## src/rtl/hazard_ctrl.sv

```systemverilog
// hazard_ctrl: hazard and sequencing control for the 5-stage RV32I pipeline.
// Tracks EX/MEM/WB destination registers in a shadow scoreboard, selects
// operand forwarding, raises load-use stalls, kills IF/DEC on taken branches
// and freezes the pipeline while a data-memory access is outstanding.
module hazard_ctrl #(
   parameter int XLEN_CNT = 32
) (
   input  logic                clk,
   input  logic                rst,
   input  logic                dec_valid,
   input  logic [4:0]          dec_rs1,
   input  logic [4:0]          dec_rs2,
   input  logic                dec_use_rs1,
   input  logic                dec_use_rs2,
   input  logic [4:0]          dec_rd,
   input  logic                dec_reg_wen,
   input  logic                dec_is_load,
   input  logic                ex_branch_taken,
   input  logic                mem_req,
   input  logic                mem_ready,
   output logic                pc_stall,
   output logic                ir_stall,
   output logic                ex_stall,
   output logic                ex_bubble,
   output logic                ir_kill,
   output logic                dec_kill,
   output logic [1:0]          fwd_a_sel,
   output logic [1:0]          fwd_b_sel,
   output logic [XLEN_CNT-1:0] stall_cycles
);

   typedef enum logic {RUN = 1'b0, WAIT = 1'b1} state_t;

   // The load flag is only ever consulted for the EX entry (load-use), so it
   // lives beside the EX entry instead of travelling down to MEM/WB.
   typedef struct packed {
      logic       valid;
      logic [4:0] rd;
      logic       wen;
   } shadow_t;

   state_t  state, state_nxt;
   shadow_t sh_ex, sh_mem, sh_wb;
   logic    ex_is_load;
   logic    freeze;
   logic    load_use;

   function automatic logic hit(shadow_t e, logic [4:0] rs);
      return e.valid && e.wen && (e.rd != 5'd0) && (e.rd == rs);
   endfunction

   // Youngest producer wins; x0 and unread sources always come from the regfile.
   function automatic logic [1:0] fwd_sel(logic rd_used, logic [4:0] rs,
                                          shadow_t ex, shadow_t mem, shadow_t wb);
      if (!rd_used || rs == 5'd0) return 2'd0;
      if (hit(ex, rs))  return 2'd1;
      if (hit(mem, rs)) return 2'd2;
      if (hit(wb, rs))  return 2'd3;
      return 2'd0;
   endfunction

   function automatic logic [XLEN_CNT-1:0] sat_inc(logic [XLEN_CNT-1:0] v);
      return (&v) ? v : v + {{(XLEN_CNT-1){1'b0}}, 1'b1};
   endfunction

   assign fwd_a_sel = fwd_sel(dec_use_rs1, dec_rs1, sh_ex, sh_mem, sh_wb);
   assign fwd_b_sel = fwd_sel(dec_use_rs2, dec_rs2, sh_ex, sh_mem, sh_wb);

   assign load_use = dec_valid && ex_is_load &&
                     ((dec_use_rs1 && hit(sh_ex, dec_rs1)) ||
                      (dec_use_rs2 && hit(sh_ex, dec_rs2)));

   // Memory freeze state register.
   always_ff @(posedge clk) begin
      if (rst) state <= RUN;
      else     state <= state_nxt;
   end

   // Memory freeze next-state: enter WAIT on an unanswered request, leave on ready.
   always_comb begin
      state_nxt = state;
      case (state)
         RUN:     if (mem_req && !mem_ready) state_nxt = WAIT;
         WAIT:    if (mem_ready)             state_nxt = RUN;
         default: state_nxt = RUN;
      endcase
   end

   // Stall/kill/bubble outputs: freeze dominates, then branch kill, then load-use.
   always_comb begin
      freeze    = (state == WAIT) || (mem_req && !mem_ready);
      pc_stall  = 1'b0;
      ir_stall  = 1'b0;
      ex_stall  = 1'b0;
      ex_bubble = 1'b0;
      ir_kill   = 1'b0;
      dec_kill  = 1'b0;
      if (freeze) begin
         pc_stall = 1'b1;
         ir_stall = 1'b1;
         ex_stall = 1'b1;
      end else if (ex_branch_taken) begin
         ir_kill  = 1'b1;
         dec_kill = 1'b1;
      end else if (load_use) begin
         pc_stall  = 1'b1;
         ir_stall  = 1'b1;
         ex_bubble = 1'b1;
      end
   end

   // Shadow scoreboard shifts with the pipeline; bubbles and kills enter EX invalid.
   always_ff @(posedge clk) begin
      if (rst) begin
         sh_ex.valid  <= 1'b0;
         sh_mem.valid <= 1'b0;
         sh_wb.valid  <= 1'b0;
      end else if (!ex_stall) begin
         sh_wb        <= sh_mem;
         sh_mem       <= sh_ex;
         sh_ex.valid  <= dec_valid && !ex_bubble && !dec_kill;
         sh_ex.rd     <= dec_rd;
         sh_ex.wen    <= dec_reg_wen;
         ex_is_load   <= dec_is_load;
      end
   end

   // Saturating count of cycles in which the PC is held.
   always_ff @(posedge clk) begin
      if (rst)           stall_cycles <= '0;
      else if (pc_stall) stall_cycles <= sat_inc(stall_cycles);
   end

endmodule

```

## config.mk

```make
export PLATFORM = asap7
export DESIGN_NAME = hazard_ctrl
export DESIGN_NICKNAME = d
export VERILOG_FILES = /design/src/rtl/hazard_ctrl.sv
export SDC_FILE = /design/constraint.sdc
export NUM_CORES = 1
export LEC_CHECK = 0
export BUFFER_PORTS_ARGS = -buffer_cell BUFx2_ASAP7_75t_R
export CAP_MARGIN = 20
export CORE_MARGIN = 1
export CORE_UTILIZATION = 61
export CORNER = BC
export DETAILED_ROUTE_END_ITERATION = 7
export PLACE_DENSITY_LB_ADDON = 0.12
export SLEW_MARGIN = 15
export SYNTH_ARGS = -nofsm -noshare
export SYNTH_HDL_FRONTEND = slang
export SYNTH_SLANG_ARGS = --single-unit
```

## constraint.sdc

```tcl
# times in ps, capacitances in fF
create_clock -name clk -period 490 [get_ports clk]
set_input_delay 73.5 -clock clk [delete_from_list [all_inputs] [get_ports clk]]
set_output_delay 73.5 -clock clk [all_outputs]
set_load 2 [all_outputs]
```

## asap7_excerpts/config.mk

```make
# Excerpt of asap7/config.mk
# A value set with ?= is a default, which the design's own settings replace.
export DONT_USE_CELLS          = *x1p*_ASAP7* *xp*_ASAP7*
export DONT_USE_CELLS          += SDF* ICG*
export IO_PLACER_H             ?= M4
export IO_PLACER_V             ?= M5
export MIN_ROUTING_LAYER       ?= M2
export MIN_CLK_ROUTING_LAYER   ?= M4
export MAX_ROUTING_LAYER       ?= M7
```

## asap7_excerpts/tech.lef

```lef
# Excerpt of asap7/lef/asap7_tech_1x_201209.lef
LAYER M1
  TYPE ROUTING ;
  DIRECTION VERTICAL ;
  PITCH 0.036 ;
  WIDTH 0.018 ;
END M1
LAYER M2
  TYPE ROUTING ;
  DIRECTION HORIZONTAL ;
  WIDTH 0.018 ;
  PITCH 0.045 0.036 ;
END M2
LAYER M3
  TYPE ROUTING ;
  DIRECTION VERTICAL ;
  PITCH 0.036 ;
  WIDTH 0.018 ;
END M3
LAYER M4
  TYPE ROUTING ;
  DIRECTION HORIZONTAL ;
  PITCH 0.048 ;
  WIDTH 0.024 ;
END M4
LAYER M5
  TYPE ROUTING ;
  DIRECTION VERTICAL ;
  PITCH 0.048 ;
  WIDTH 0.024 ;
END M5
LAYER M6
  TYPE ROUTING ;
  DIRECTION HORIZONTAL ;
  PITCH 0.064 ;
  WIDTH 0.032 ;
END M6
LAYER M7
  TYPE ROUTING ;
  DIRECTION VERTICAL ;
  PITCH 0.064 ;
  WIDTH 0.032 ;
  TYPE ROUTING ;
  DIRECTION VERTICAL ;
END M7
# Excerpt of asap7/lef/asap7sc7p5t_28_R_1x_220121a.lef
SITE asap7sc7p5t
  CLASS CORE ;
  SIZE 0.054 BY 0.270 ;
END asap7sc7p5t
```

## asap7_excerpts/setRC.tcl

```tcl
# Excerpt of asap7/setRC.tcl
# kohm/um and fF/um, for estimates until the routed wires are extracted.
set_layer_rc -layer M2 -resistance 4.62311E-02 -capacitance 1.84542E-01
set_layer_rc -layer M3 -resistance 3.63251E-02 -capacitance 1.53955E-01
set_layer_rc -layer M4 -resistance 2.03083E-02 -capacitance 1.89434E-01
set_layer_rc -layer M5 -resistance 1.93005E-02 -capacitance 1.71593E-01
set_layer_rc -layer M6 -resistance 1.18619E-02 -capacitance 1.76146E-01
set_layer_rc -layer M7 -resistance 1.25311E-02 -capacitance 1.47030E-01
set_wire_rc -signal -resistance 3.23151E-02 -capacitance 1.73323E-01
set_wire_rc -clock -resistance 5.13971E-02 -capacitance 1.44549E-01
```

## asap7_excerpts/cells.lib

```liberty
/* An excerpt, not the whole library; the values are those that the flow read. It holds, for a
   selection of cell families, the type with the most instances after synthesis of the first run.
   Some cells of the worst setup path after synthesis of the first run are included. Delay tables
   are given for some arcs of that path, cut to the rows and columns near its slews and loads. Of an
   arc's conditions, only those that set its delay on the path are kept. All files have the units
   and conditions of the first. Other cells, attributes and tables are omitted. */
/* asap7/lib/NLDM/asap7sc7p5t_AO_RVT_FF_nldm_211120.lib.gz */
library (asap7sc7p5t_AO_RVT_FF_nldm_211120) {
  delay_model : table_lookup;
  capacitive_load_unit (1,ff);
  leakage_power_unit : "1pW";
  time_unit : "1ps";
  voltage_unit : "1V";
  input_threshold_pct_fall : 50;
  input_threshold_pct_rise : 50;
  nom_temperature : 0;
  nom_voltage : 0.77;
  output_threshold_pct_fall : 50;
  output_threshold_pct_rise : 50;
  slew_lower_threshold_pct_fall : 10;
  slew_lower_threshold_pct_rise : 10;
  slew_upper_threshold_pct_fall : 90;
  slew_upper_threshold_pct_rise : 90;
  operating_conditions (PVT_0P77V_0C) {
    process : 1;
    temperature : 0;
    voltage : 0.77;
  }
  lu_table_template (delay_template_7x7_x1) {
    variable_1 : input_net_transition;
    variable_2 : total_output_net_capacitance;
  }
  cell (AO21x2_ASAP7_75t_R) {
    area : 0.10206;
    pin (Y) {
      direction : output;
      function : "(A1 * A2) + (B)";
      max_capacitance : 92.16;
      timing () {
        related_pin : "A1";
        timing_sense : positive_unate;
        timing_type : combinational;
        cell_fall (delay_template_7x7_x1) {
          index_1 ("10, 20, 40");
          index_2 ("2.88, 5.76, 11.52");
          values ( \
            "21.3542, 25.482, 32.7247", \
            "24.496, 28.6071, 35.6786", \
            "29.7824, 33.9619, 41.2392" \
          );
        }
      }
    }
    pin (A1) {
      direction : input;
      capacitance : 0.619635;
    }
    pin (A2) {
      direction : input;
      capacitance : 0.635558;
    }
    pin (B) {
      direction : input;
      capacitance : 0.635811;
    }
  }
  cell (AOI21x1_ASAP7_75t_R) {
    area : 0.11664;
    leakage_power () {
      value : 80.7926;
    }
    pin (Y) {
      direction : output;
      function : "(!A1 * !B) + (!A2 * !B)";
      max_capacitance : 23.04;
    }
    pin (A1) {
      direction : input;
      capacitance : 1.23979;
    }
    pin (A2) {
      direction : input;
      capacitance : 1.08977;
    }
    pin (B) {
      direction : input;
      capacitance : 1.24162;
    }
  }
}
/* asap7/lib/NLDM/asap7sc7p5t_INVBUF_RVT_FF_nldm_220122.lib.gz */
library (asap7sc7p5t_INVBUF_RVT_FF_nldm_211120) {
  cell (INVx1_ASAP7_75t_R) {
    area : 0.04374;
    leakage_power () {
      value : 32.6162;
    }
    pin (Y) {
      direction : output;
      function : "!A";
      max_capacitance : 46.08;
    }
    pin (A) {
      direction : input;
      capacitance : 0.683716;
    }
  }
}
/* asap7/lib/NLDM/asap7sc7p5t_SIMPLE_RVT_FF_nldm_211120.lib.gz */
library (asap7sc7p5t_SIMPLE_RVT_FF_nldm_250407) {
  lu_table_template (delay_template_7x7) {
    variable_1 : input_net_transition;
    variable_2 : total_output_net_capacitance;
  }
  cell (AND3x1_ASAP7_75t_R) {
    area : 0.08748;
    cell_leakage_power : 64.4823;
    leakage_power () {
      value : 64.4823;
    }
    pin (Y) {
      direction : output;
      function : "(A * B * C)";
      max_capacitance : 46.08;
    }
    pin (A) {
      direction : input;
      capacitance : 0.653322;
    }
    pin (B) {
      direction : input;
      capacitance : 0.612447;
    }
    pin (C) {
      direction : input;
      capacitance : 0.645417;
    }
  }
  cell (NAND2x1_ASAP7_75t_R) {
    area : 0.08748;
    pin (Y) {
      direction : output;
      function : "(!A) + (!B)";
      max_capacitance : 46.08;
      timing () {
        related_pin : "B";
        timing_sense : negative_unate;
        timing_type : combinational;
        cell_rise (delay_template_7x7) {
          index_1 ("10, 20");
          index_2 ("2.88, 5.76");
          values ( \
            "13.8902, 21.6295", \
            "17.2648, 25.0184" \
          );
        }
      }
    }
    pin (A) {
      direction : input;
      capacitance : 1.07898;
    }
    pin (B) {
      direction : input;
      capacitance : 1.08055;
    }
  }
  cell (OR3x1_ASAP7_75t_R) {
    area : 0.08748;
    cell_leakage_power : 72.8067;
    leakage_power () {
      value : 72.8067;
    }
    pin (Y) {
      direction : output;
      function : "(A) + (B) + (C)";
      max_capacitance : 46.08;
    }
    pin (A) {
      direction : input;
      capacitance : 0.653695;
    }
    pin (B) {
      direction : input;
      capacitance : 0.613187;
    }
    pin (C) {
      direction : input;
      capacitance : 0.646268;
    }
  }
  cell (OR5x1_ASAP7_75t_R) {
    area : 0.11664;
    pin (Y) {
      direction : output;
      function : "(A) + (B) + (C) + (D) + (E)";
      max_capacitance : 46.08;
      timing () {
        related_pin : "C";
        timing_sense : positive_unate;
        timing_type : combinational;
        cell_fall (delay_template_7x7) {
          index_1 ("10, 20, 40");
          index_2 ("0.72, 1.44, 2.88");
          values ( \
            "30.6795, 33.8577, 39.0094", \
            "32.4741, 35.6496, 40.7989", \
            "35.7405, 38.9704, 44.1566" \
          );
        }
      }
    }
    pin (A) {
      direction : input;
      capacitance : 0.56734;
    }
    pin (B) {
      direction : input;
      capacitance : 0.522478;
    }
    pin (C) {
      direction : input;
      capacitance : 0.520474;
    }
    pin (D) {
      direction : input;
      capacitance : 0.52088;
    }
    pin (E) {
      direction : input;
      capacitance : 0.561649;
    }
  }
  cell (XNOR2x2_ASAP7_75t_R) {
    area : 0.16038;
    pin (Y) {
      direction : output;
      function : "(A * B) + (!A * !B)";
      max_capacitance : 92.16;
      timing () {
        related_pin : "B";
        timing_sense : negative_unate;
        timing_type : combinational;
        when : "!A";
        cell_fall (delay_template_7x7) {
          index_1 ("5, 10, 20");
          index_2 ("1.44, 2.88, 5.76");
          values ( \
            "24.56, 27.1547, 31.4057", \
            "25.7601, 28.3497, 32.6001", \
            "27.6704, 30.2613, 34.5213" \
          );
        }
      }
    }
    pin (A) {
      direction : input;
      capacitance : 1.08224;
    }
    pin (B) {
      direction : input;
      capacitance : 1.01434;
    }
  }
}
/* asap7/lib/NLDM/asap7sc7p5t_SEQ_RVT_FF_nldm_220123.lib */
library (asap7sc7p5t_SEQ_RVT_FF_nldm_220123) {
  cell (DFFHQNx1_ASAP7_75t_R) {
    area : 0.2916;
    leakage_power () {
      value : 150.698;
    }
    pin (QN) {
      direction : output;
      function : "IQN";
      max_capacitance : 46.08;
    }
    pin (CLK) {
      direction : input;
      capacitance : 0.52201;
    }
    pin (D) {
      direction : input;
      capacitance : 0.62135;
    }
    ff (IQN,IQNN) {
      clocked_on : "CLK";
      next_state : "!D";
    }
  }
}
```

**The excerpt's cells in the synthesized netlist of the first run**

Instances and area:

| cell | count | area (um^2) |
|---|---|---|
| DFFHQNx1 | 55 | 16.038 |
| INVx1 | 43 | 1.881 |
| AOI21x1 | 22 | 2.566 |
| OR3x1 | 21 | 1.837 |
| AND3x1 | 20 | 1.750 |
| XNOR2x2 | 16 | 2.566 |
| NAND2x1 | 7 | 0.612 |
| OR5x1 | 5 | 0.583 |
| AO21x2 | 2 | 0.204 |
| other types (21) | 163 | 18.021 |
| total | 354 | 46.058 |

**Slew, load and delay along the worst setup path after synthesis of the first run**

OpenSTA, ideal clock, no wires.

- Path kind: input to output
- Input arrival: 73.5 ps

Arcs:

| cell | arc | edges | input slew (ps) | output load (fF) | arc delay (ps) |
|---|---|---|---|---|---|
| XNOR2x2 | B to Y | rise to fall | 0.0 | 0.65 | 21.9 |
| OR3x1 | C to Y | fall to fall | 7.1 | 2.15 | 24.8 |
| OR5x1 | C to Y | fall to fall | 15.5 | 1.85 | 36.3 |
| AO21x2 | A1 to Y | fall to fall | 17.4 | 5.24 | 27.1 |
| NAND2x1 | B to Y | fall to rise | 17.3 | 4.44 | 20.5 |
| BUFx2 | A to Y | rise to rise | 32.7 | 2.00 | 20.4 |

- Arrival: 224.5 ps
- Required time: 416.5 ps
- Slack: 192.0 ps

==> results of run 1 <==
[registers in the layout, indices dropped and copies added (netlist names)]
signal        cells
sh_mem            7
ex_is_load        1
stall_cycles     32
state             1
sh_wb             7
sh_ex             7
[synthesized netlist by cell type]
cell type             instances
AND2x2_ASAP7_75t_R            5
AND3x1_ASAP7_75t_R           20
AND4x1_ASAP7_75t_R            3
AND5x1_ASAP7_75t_R            4
AO211x2_ASAP7_75t_R           2
AO21x1_ASAP7_75t_R           18
AO21x2_ASAP7_75t_R            2
AOI211x1_ASAP7_75t_R          7
AOI21x1_ASAP7_75t_R          22
AOI221x1_ASAP7_75t_R          1
BUFx2_ASAP7_75t_R            14
BUFx3_ASAP7_75t_R             1
BUFx4f_ASAP7_75t_R            1
BUFx6f_ASAP7_75t_R            3
DFFHQNx1_ASAP7_75t_R         55
INVx1_ASAP7_75t_R            43
NAND2x1_ASAP7_75t_R           7
NOR2x1_ASAP7_75t_R           20
NOR3x1_ASAP7_75t_R            2
OA211x2_ASAP7_75t_R          12
OA21x2_ASAP7_75t_R           16
OAI21x1_ASAP7_75t_R          10
OAI22x1_ASAP7_75t_R           1
OR2x2_ASAP7_75t_R             9
OR3x1_ASAP7_75t_R            21
OR4x1_ASAP7_75t_R            16
OR4x2_ASAP7_75t_R             1
OR5x1_ASAP7_75t_R             5
XNOR2x2_ASAP7_75t_R          16
XOR2x2_ASAP7_75t_R           17
[layout by cell type (no fill, tap or decap), types with 7 or more instances in the layout]
cell	synthesis	final
NAND2x1_ASAP7_75t_R	7	7
NOR2x1_ASAP7_75t_R	20	20
XOR2x2_ASAP7_75t_R	17	17
AO21x1_ASAP7_75t_R	18	18
AND3x1_ASAP7_75t_R	20	20
INVx1_ASAP7_75t_R	43	43
OR3x1_ASAP7_75t_R	21	21
DFFHQNx1_ASAP7_75t_R	55	55
BUFx2_ASAP7_75t_R	14	71
OA211x2_ASAP7_75t_R	12	12
OR2x2_ASAP7_75t_R	9	9
OAI21x1_ASAP7_75t_R	10	10
OA21x2_ASAP7_75t_R	16	16
XNOR2x2_ASAP7_75t_R	16	16
AOI211x1_ASAP7_75t_R	7	7
OR4x1_ASAP7_75t_R	16	16
AOI21x1_ASAP7_75t_R	22	22
[stage by stage]
stage	hold WS (ps)	util [%]
4_1_cts	31.8	71.6
6_report	32.4	71.6
3_5_place_dp	38.0	70.7
2_1_floorplan	36.4	-
3_3_place_gp	37.9	70.7
5_1_grt	29.8	71.6
[logic make-up (layout without fill, tap and decap cells)]
family / Yosys count / after routing / synth area share, %
AOI/OAI and AO/OA: 91 / 91 / 23.0
xor gates and xnor gates: 33 / 33 / 11.5
buffers and inverters: 62 / 118 / 7.69
DFF: 55 / 55 / 34.8
and+or+nand+nor: 113 / 113 / 23.0
[where the power goes]
part / total [mW] / switching, mW / internal (mW)
registers: 0.209 / 0.0210 / 0.188
logic: 0.0871 / 0.0351 / 0.0520
clock network: 0.0796 / 0.0599 / 0.0197
[final timing paths]
kind | from | endpoint | depth (start not counted)
setup / recovery | sh_ex[2] | pc_stall | 6
hold / removal | mem_ready | state | 2
setup reg to reg | stall_cycles[0] | stall_cycles[25] | 7
hold reg to reg | sh_wb[0] | sh_wb[0] | 1
[cell type report]
class / count / area [um^2] / share of cell area (%)
multi-input combinational: 237 / 26.5 / 51.2
timing repair buffer: 67 / 4.90 / 9.46
clock buffer: 5 / 0.365 / 0.704
clock inverter: 3 / 0.292 / 0.563
sequential: 55 / 16.0 / 31.0
inverter: 43 / 1.88 / 3.63
tap: 62 / 1.81 / 3.49
[layer usage]
layer  global-route usage [%]  part of all wire [%]  vias up
M6                          0                     0        0
M3                       16.6                    44      200
M1                          -                     -     1334
M2                       22.6                    41     1719
M4                       2.85                    11       39
M7                          0                     0        -
M5                       3.00                   3.9        0
[worst reg2reg max path, delay by kind of cell, from the launching register on]
kind             cells  stage delay, ps
AO/OA/AOI/OAI        1              53
AND/OR/NAND/NOR      6             221
flip-flops           1              57
==> impl_metrics.xml, run 1 <==
<?xml version="1.0" encoding="UTF-8"?>
<metrics>
  <group name="cts">
    <metric name="clock_sink_count" unit="">55</metric>
    <metric name="clock-root-buffer" unit="">BUFx2_ASAP7_75t_R</metric>
    <metric name="cts-htree-levels" unit="">2</metric>
    <metric name="cts_inserted_buffers" unit="">5</metric>
    <metric name="ctsResizeCount" unit="">0</metric>
    <metric name="clk_pin_slew" unit="ps">40</metric>
    <metric name="cts_tree" unit="">built</metric>
    <metric name="clock_path_buffers" unit="">2</metric>
    <metric name="post_cts.repair.setup_buffers" unit="">0</metric>
    <metric name="clk_latency" unit="ps">46</metric>
    <metric name="postCtsHoldBufs" unit="">0</metric>
  </group>
  <group name="sta">
    <metric name="maxSlewHeadroom" unit="%">68.2</metric>
    <metric name="setup_ws" unit="ps">147</metric>
    <metric name="report.final.hold_viol_count" unit="">0</metric>
    <metric name="fmax" unit="GHz">2.92</metric>
    <metric name="summed_negative_setup_slack_over_all_endpoints" unit="ps">0</metric>
    <metric name="rsz0062_at_grt" unit="">false</metric>
    <metric name="clock_period_minus_final_worst_setup_slack" unit="ps">343</metric>
    <metric name="finalClockSkew" unit="ps">5.32</metric>
    <metric name="period_share" unit="%">69.9</metric>
    <metric name="pin_slew_with_the_least_headroom_to_its_limit" unit="ps">102</metric>
    <metric name="number_of_endpoints_failing_setup_at_the_final_stage" unit="">0</metric>
    <metric name="drv_slew" unit="">0</metric>
  </group>
  <group name="critical_path">
    <metric name="critical_path.top_delay_family" unit="">simple AND/OR/NAND/NOR gates</metric>
    <metric name="r2r_slack" unit="ps">149</metric>
    <metric name="arrival" unit="ps">269</metric>
    <metric name="timing.critical_path.to_type" unit="">output port</metric>
    <metric name="worstPathCellList" unit="">XNOR2x2, OR3x1, OR5x1, AO21x2, NAND2x1, BUFx2</metric>
    <metric name="cp_max_fo" unit="">6</metric>
    <metric name="critPathSlowestCell" unit="">DFFHQNx1_ASAP7_75t_R</metric>
    <metric name="cp_slowest_stage_delay" unit="ps">58</metric>
    <metric name="crit_required" unit="ps">417</metric>
    <metric name="cp_num_buf_inv" unit="">1</metric>
    <metric name="start_kind" unit="">register</metric>
    <metric name="crit_type" unit="">reg -&gt; out</metric>
  </group>
  <group name="layout">
    <metric name="antenna_cells_inserted" unit="">0</metric>
    <metric name="syn2layout_area_growth" unit="%">12.4</metric>
    <metric name="fin_area" unit="um^2">51.8</metric>
    <metric name="drive_gt1_share" unit="%">37.8</metric>
    <metric name="num-fill-cells" unit="">404</metric>
    <metric name="nNetsFinal" unit="">434</metric>
    <metric name="instances_no_fill" unit="">472</metric>
  </group>
  <group name="power">
    <metric name="power-per-cell-area" unit="mW/mm^2">7260</metric>
    <metric name="reported_leakage_power" unit="nW">32.3</metric>
    <metric name="report.power.total" unit="mW">0.376</metric>
    <metric name="vdd.ir_drop.worst" unit="V">0.00219</metric>
  </group>
  <group name="global_routing">
    <metric name="global_route.overflow_total" unit="">0</metric>
    <metric name="gr-usage-all-layers" unit="%">9.19</metric>
    <metric name="grt_max_degree" unit="">33</metric>
    <metric name="grt_pass1_vias" unit="">3125</metric>
    <metric name="grt_pass1_wl" unit="um">1380</metric>
  </group>
  <group name="synth">
    <metric name="postSynthNetCount" unit="">379</metric>
    <metric name="yosys_register_bits" unit="">55</metric>
    <metric name="post_synth.cell_area_avg" unit="um^2">0.130</metric>
    <metric name="syn-instance-count" unit="">354</metric>
    <metric name="synth.yosys.seq_area_share" unit="%">34.8</metric>
    <metric name="post-synth-top-area-cell" unit="">DFFHQNx1_ASAP7_75t_R</metric>
    <metric name="synthesis.yosys.warnings" unit="">1</metric>
    <metric name="cell_types_occupying_the_most_area_after_synthesis" unit="">DFFHQNx1_ASAP7_75t_R, XOR2x2_ASAP7_75t_R, AOI21x1_ASAP7_75t_R</metric>
    <metric name="ys_types" unit="">30</metric>
    <metric name="syn-cell-area" unit="um^2">46.1</metric>
    <metric name="synth_largest_type_area_fraction" unit="%">34.8</metric>
  </group>
  <group name="routing">
    <metric name="drt_iter0_markers" unit="">70</metric>
    <metric name="count_of_nets_left_with_antenna_violations_after_detail_routing" unit="">0</metric>
    <metric name="detailroute.wirelength.m3" unit="um">376</metric>
    <metric name="route.detailed.drc" unit="">0</metric>
    <metric name="post_drt_via_cell_ratio" unit="">6.97</metric>
    <metric name="drtPass1Iterations" unit="">3</metric>
    <metric name="wire_per_inst" unit="um">1.79</metric>
    <metric name="vias" unit="">3292</metric>
    <metric name="m4WireLength" unit="um">89</metric>
    <metric name="drt_wl_total" unit="um">846</metric>
    <metric name="drt-m2-wl" unit="um">347</metric>
  </group>
  <group name="floorplan">
    <metric name="core_area" unit="um^2">72.3</metric>
    <metric name="floorplan.rows" unit="">31</metric>
    <metric name="floorplan.die.width" unit="um">10.7</metric>
    <metric name="design.die.area" unit="um^2">114</metric>
    <metric name="die_height" unit="um">10.7</metric>
    <metric name="initial_core_utilization" unit="%">63.7</metric>
    <metric name="floorplan.io_pins" unit="">67</metric>
  </group>
  <group name="hold_path">
    <metric name="timing.hold.worst.class" unit="">in -&gt; reg</metric>
  </group>
  <group name="placement">
    <metric name="detailedPlace.worstSlack" unit="ps">154</metric>
    <metric name="buffer_ports.inserted" unit="">66</metric>
    <metric name="dpl.cell_count" unit="">464</metric>
    <metric name="place_congestion" unit="">0.570</metric>
    <metric name="placement.cell_area" unit="um^2">51.1</metric>
    <metric name="detailed_place_hpwl" unit="um">654</metric>
  </group>
  <group name="run_status">
    <metric name="status" unit="">finished, final reports clean</metric>
  </group>
  <group name="flow_run">
    <metric name="timing.max_cap.violations" unit="">0</metric>
  </group>
</metrics>
No activity file was read; power rests on OpenSTA's default activity.
==> run 2, diff against run 1 <==
--- a/config.mk
+++ b/config.mk
@@ -8,7 +8,7 @@
 export BUFFER_PORTS_ARGS = -buffer_cell BUFx2_ASAP7_75t_R
 export CAP_MARGIN = 20
 export CORE_MARGIN = 1
-export CORE_UTILIZATION = 61
+export CORE_UTILIZATION = 51
 export CORNER = BC
 export DETAILED_ROUTE_END_ITERATION = 7
 export PLACE_DENSITY_LB_ADDON = 0.12
==> constraint.sdc (replaced) <==
# times in ps, capacitances in fF
create_clock -name clk -period 305 [get_ports clk]
set_input_delay 45.75 -clock clk [delete_from_list [all_inputs] [get_ports clk]]
set_output_delay 45.75 -clock clk [all_outputs]
set_load 2 [all_outputs]
==> run 2 against run 1 <==
Clock power rose to 2.8 times the previous value; non-clock buffer count up 18; critical path depth unchanged; utilization down 8.8 points; final area up 5.3%; count of clock-buffer cells in the layout up 3; routed wire length up 4.5%; die area up 16%; clock skew about the same; via count up 4.1%; global-route usage down 0.97 points; worst hold slack worse by 27 ps; critical endpoint unchanged.
==> impl_metrics.xml, run 2 (same netlist as run 1, synthesis figures left out) <==
<?xml version="1.0" encoding="UTF-8"?>
<metrics>
  <group name="layout">
    <metric name="multi_input_comb_area" unit="um^2">26.5</metric>
    <metric name="nNetsFinal" unit="">452</metric>
    <metric name="mostFrequentLayoutCell" unit="">BUFx2_ASAP7_75t_R</metric>
    <metric name="most_flop_heavy_register" unit="">stall_cycles</metric>
    <metric name="drive_gt1_share" unit="%">41.4</metric>
    <metric name="antenna_cells_inserted" unit="">0</metric>
    <metric name="sequential_cell_area" unit="um^2">16.1</metric>
    <metric name="num-fill-cells" unit="">495</metric>
    <metric name="largest_reg_flops" unit="">32</metric>
    <metric name="syn2layout_area_growth" unit="%">18.3</metric>
    <metric name="layout_common_cells" unit="">BUFx2_ASAP7_75t_R, DFFHQNx1_ASAP7_75t_R, INVx1_ASAP7_75t_R</metric>
    <metric name="instances_no_fill" unit="">496</metric>
  </group>
  <group name="floorplan">
    <metric name="die_height" unit="um">11.5</metric>
    <metric name="design.die.area" unit="um^2">132</metric>
    <metric name="floorplan.io_pins" unit="">67</metric>
    <metric name="core_area" unit="um^2">86.8</metric>
    <metric name="floorplan.die.width" unit="um">11.5</metric>
    <metric name="initial_core_utilization" unit="%">53.1</metric>
    <metric name="floorplan.rows" unit="">34</metric>
  </group>
  <group name="cts">
    <metric name="clk_latency" unit="ps">44</metric>
    <metric name="clk_pin_slew" unit="ps">38</metric>
    <metric name="clock_path_buffers" unit="">2</metric>
    <metric name="clock-root-buffer" unit="">BUFx2_ASAP7_75t_R</metric>
    <metric name="cts-htree-levels" unit="">2</metric>
    <metric name="cts_tree" unit="">built</metric>
    <metric name="cts_inserted_buffers" unit="">5</metric>
    <metric name="clock_sink_count" unit="">55</metric>
  </group>
  <group name="critical_path">
    <metric name="start_kind" unit="">register</metric>
    <metric name="r2r_slack" unit="ps">12</metric>
    <metric name="cp_max_fo" unit="">4</metric>
    <metric name="crit_type" unit="">reg -&gt; out</metric>
    <metric name="timing.critical_path.to_type" unit="">output port</metric>
    <metric name="arrival" unit="ps">249</metric>
    <metric name="cp_num_buf_inv" unit="">1</metric>
    <metric name="critPathSlowestCell" unit="">DFFHQNx2_ASAP7_75t_R</metric>
    <metric name="worstPathCellList" unit="">XNOR2x2, OR3x1, OR5x1, AO21x2, NAND2x2, BUFx2</metric>
    <metric name="cp_slowest_stage_delay" unit="ps">53</metric>
    <metric name="crit_required" unit="ps">259</metric>
    <metric name="critical_path.top_delay_family" unit="">simple AND/OR/NAND/NOR gates</metric>
  </group>
  <group name="routing">
    <metric name="drt_wl_total" unit="um">884</metric>
    <metric name="wire_per_inst" unit="um">1.78</metric>
    <metric name="drt_iter0_markers" unit="">90</metric>
    <metric name="route.detailed.drc" unit="">0</metric>
    <metric name="count_of_nets_left_with_antenna_violations_after_detail_routing" unit="">0</metric>
    <metric name="post_drt_via_cell_ratio" unit="">6.91</metric>
    <metric name="drtPass1Iterations" unit="">3</metric>
    <metric name="vias" unit="">3428</metric>
  </group>
  <group name="sta">
    <metric name="rsz0062_at_grt" unit="">false</metric>
    <metric name="maxSlewHeadroom" unit="%">64.8</metric>
    <metric name="period_share" unit="%">96.6</metric>
    <metric name="summed_negative_setup_slack_over_all_endpoints" unit="ps">0</metric>
    <metric name="finalClockSkew" unit="ps">5.34</metric>
    <metric name="report.final.hold_viol_count" unit="">0</metric>
    <metric name="number_of_endpoints_failing_setup_at_the_final_stage" unit="">0</metric>
    <metric name="fmax" unit="GHz">3.39</metric>
    <metric name="drv_slew" unit="">0</metric>
    <metric name="pin_slew_with_the_least_headroom_to_its_limit" unit="ps">113</metric>
    <metric name="clock_period_minus_final_worst_setup_slack" unit="ps">295</metric>
  </group>
  <group name="power">
    <metric name="vdd.ir_drop.worst" unit="V">0.00394</metric>
    <metric name="reported_leakage_power" unit="nW">35.6</metric>
    <metric name="power-per-cell-area" unit="mW/mm^2">13000</metric>
  </group>
  <group name="global_routing">
    <metric name="grt_pass1_wl" unit="um">1470</metric>
    <metric name="gr-usage-all-layers" unit="%">8.22</metric>
    <metric name="global_route.overflow_total" unit="">0</metric>
    <metric name="grt_pass1_vias" unit="">3179</metric>
    <metric name="grt_max_degree" unit="">21</metric>
  </group>
  <group name="placement">
    <metric name="place_congestion" unit="">0.593</metric>
    <metric name="detailed_place_hpwl" unit="um">694</metric>
    <metric name="dpl.cell_count" unit="">483</metric>
    <metric name="buffer_ports.inserted" unit="">66</metric>
  </group>
  <group name="hold_path">
    <metric name="timing.hold.worst.class" unit="">in -&gt; reg</metric>
  </group>
  <group name="run_status">
    <metric name="status" unit="">finished, final reports clean</metric>
  </group>
  <group name="flow_run">
    <metric name="timing.max_cap.violations" unit="">0</metric>
  </group>
</metrics>
[run 2: cell types whose count changed in the layout (fill, tap and decap cells not counted), moves of 2 or more]
| cell | before | now |
|---|---|---|
| BUFx24_ASAP7_75t_R | 0 | 2 |
| BUFx3_ASAP7_75t_R | 1 | 18 |
| DFFHQNx1_ASAP7_75t_R | 55 | 52 |
| DFFHQNx2_ASAP7_75t_R | 0 | 3 |
[run 2: timing repair]
item,in CTS,in global routing
setup buffers,4,1
gates resized for setup,4,0
hold buffers,0,0
pin swaps,0,1
endpoints found under the setup margin,2,2
[run 2: per-layer routing]
metal,routed length [um],vias up,GRT usage [%]
M4,82,37,2.93
M3,379,177,14.4
M1,-,1370,-
M2,393,1844,21.0
M7,0,-,0
M6,0,0,0
M5,29,0,2.10
[run 2: path summary, 6_finish.rpt]
| kind | from | endpoint | depth (start not counted) |
|---|---|---|---|
| max | sh_ex[2] | pc_stall | 6 |
| min | mem_ready | state | 2 |
| max reg2reg | sh_ex[2] | stall_cycles[9] | 9 |
| min reg2reg | sh_wb[0] | sh_wb[0] | 1 |
[run 2: where the power goes]
group / leakage, nW / internal (mW) / switching, mW
logic: 25.3 / 0.0903 / 0.0598
registers: 8.86 / 0.302 / 0.0324
clock network: 1.36 / 0.133 / 0.0904
[run 2: per-stage QoR]
| step | power, mW | utilization [%] | setup WS, ps | cell area (um^2) | hold WS (ps) |
|---|---|---|---|---|---|
| 3_5_place_dp | 0.489 | 60.4 | 16.6 | 52.4 | 38.1 |
| 2_1_floorplan | 0.466 | - | 37.1 | 46.1 | 36.4 |
| 4_1_cts | 0.708 | 62.6 | 5.00 | 54.3 | 5.20 |
| 5_1_grt | 0.724 | 62.8 | 3.98 | 54.5 | 4.17 |
| 3_3_place_gp | 0.488 | 60.4 | 19.0 | 52.4 | 37.9 |
| 6_report | 0.708 | 62.8 | 10.3 | 54.5 | 5.50 |
[run 2: final cells by class]
cell class,count,share of cell area (%)
timing repair buffer,85,12.0
multi-input combinational,237,48.7
tap,68,3.64
sequential,55,29.5
clock buffer,8,2.70
inverter,43,3.45
[run 2: worst reg2reg max path: stages, from the launching register on]
cell                  delay (ps)
DFFHQNx2_ASAP7_75t_R          53
XNOR2x2_ASAP7_75t_R           28
OR3x1_ASAP7_75t_R             26
OR5x1_ASAP7_75t_R             38
AO21x2_ASAP7_75t_R            25
BUFx6f_ASAP7_75t_R            17
AO21x2_ASAP7_75t_R            28
BUFx3_ASAP7_75t_R             25
OR4x1_ASAP7_75t_R             30
AOI21x1_ASAP7_75t_R            9
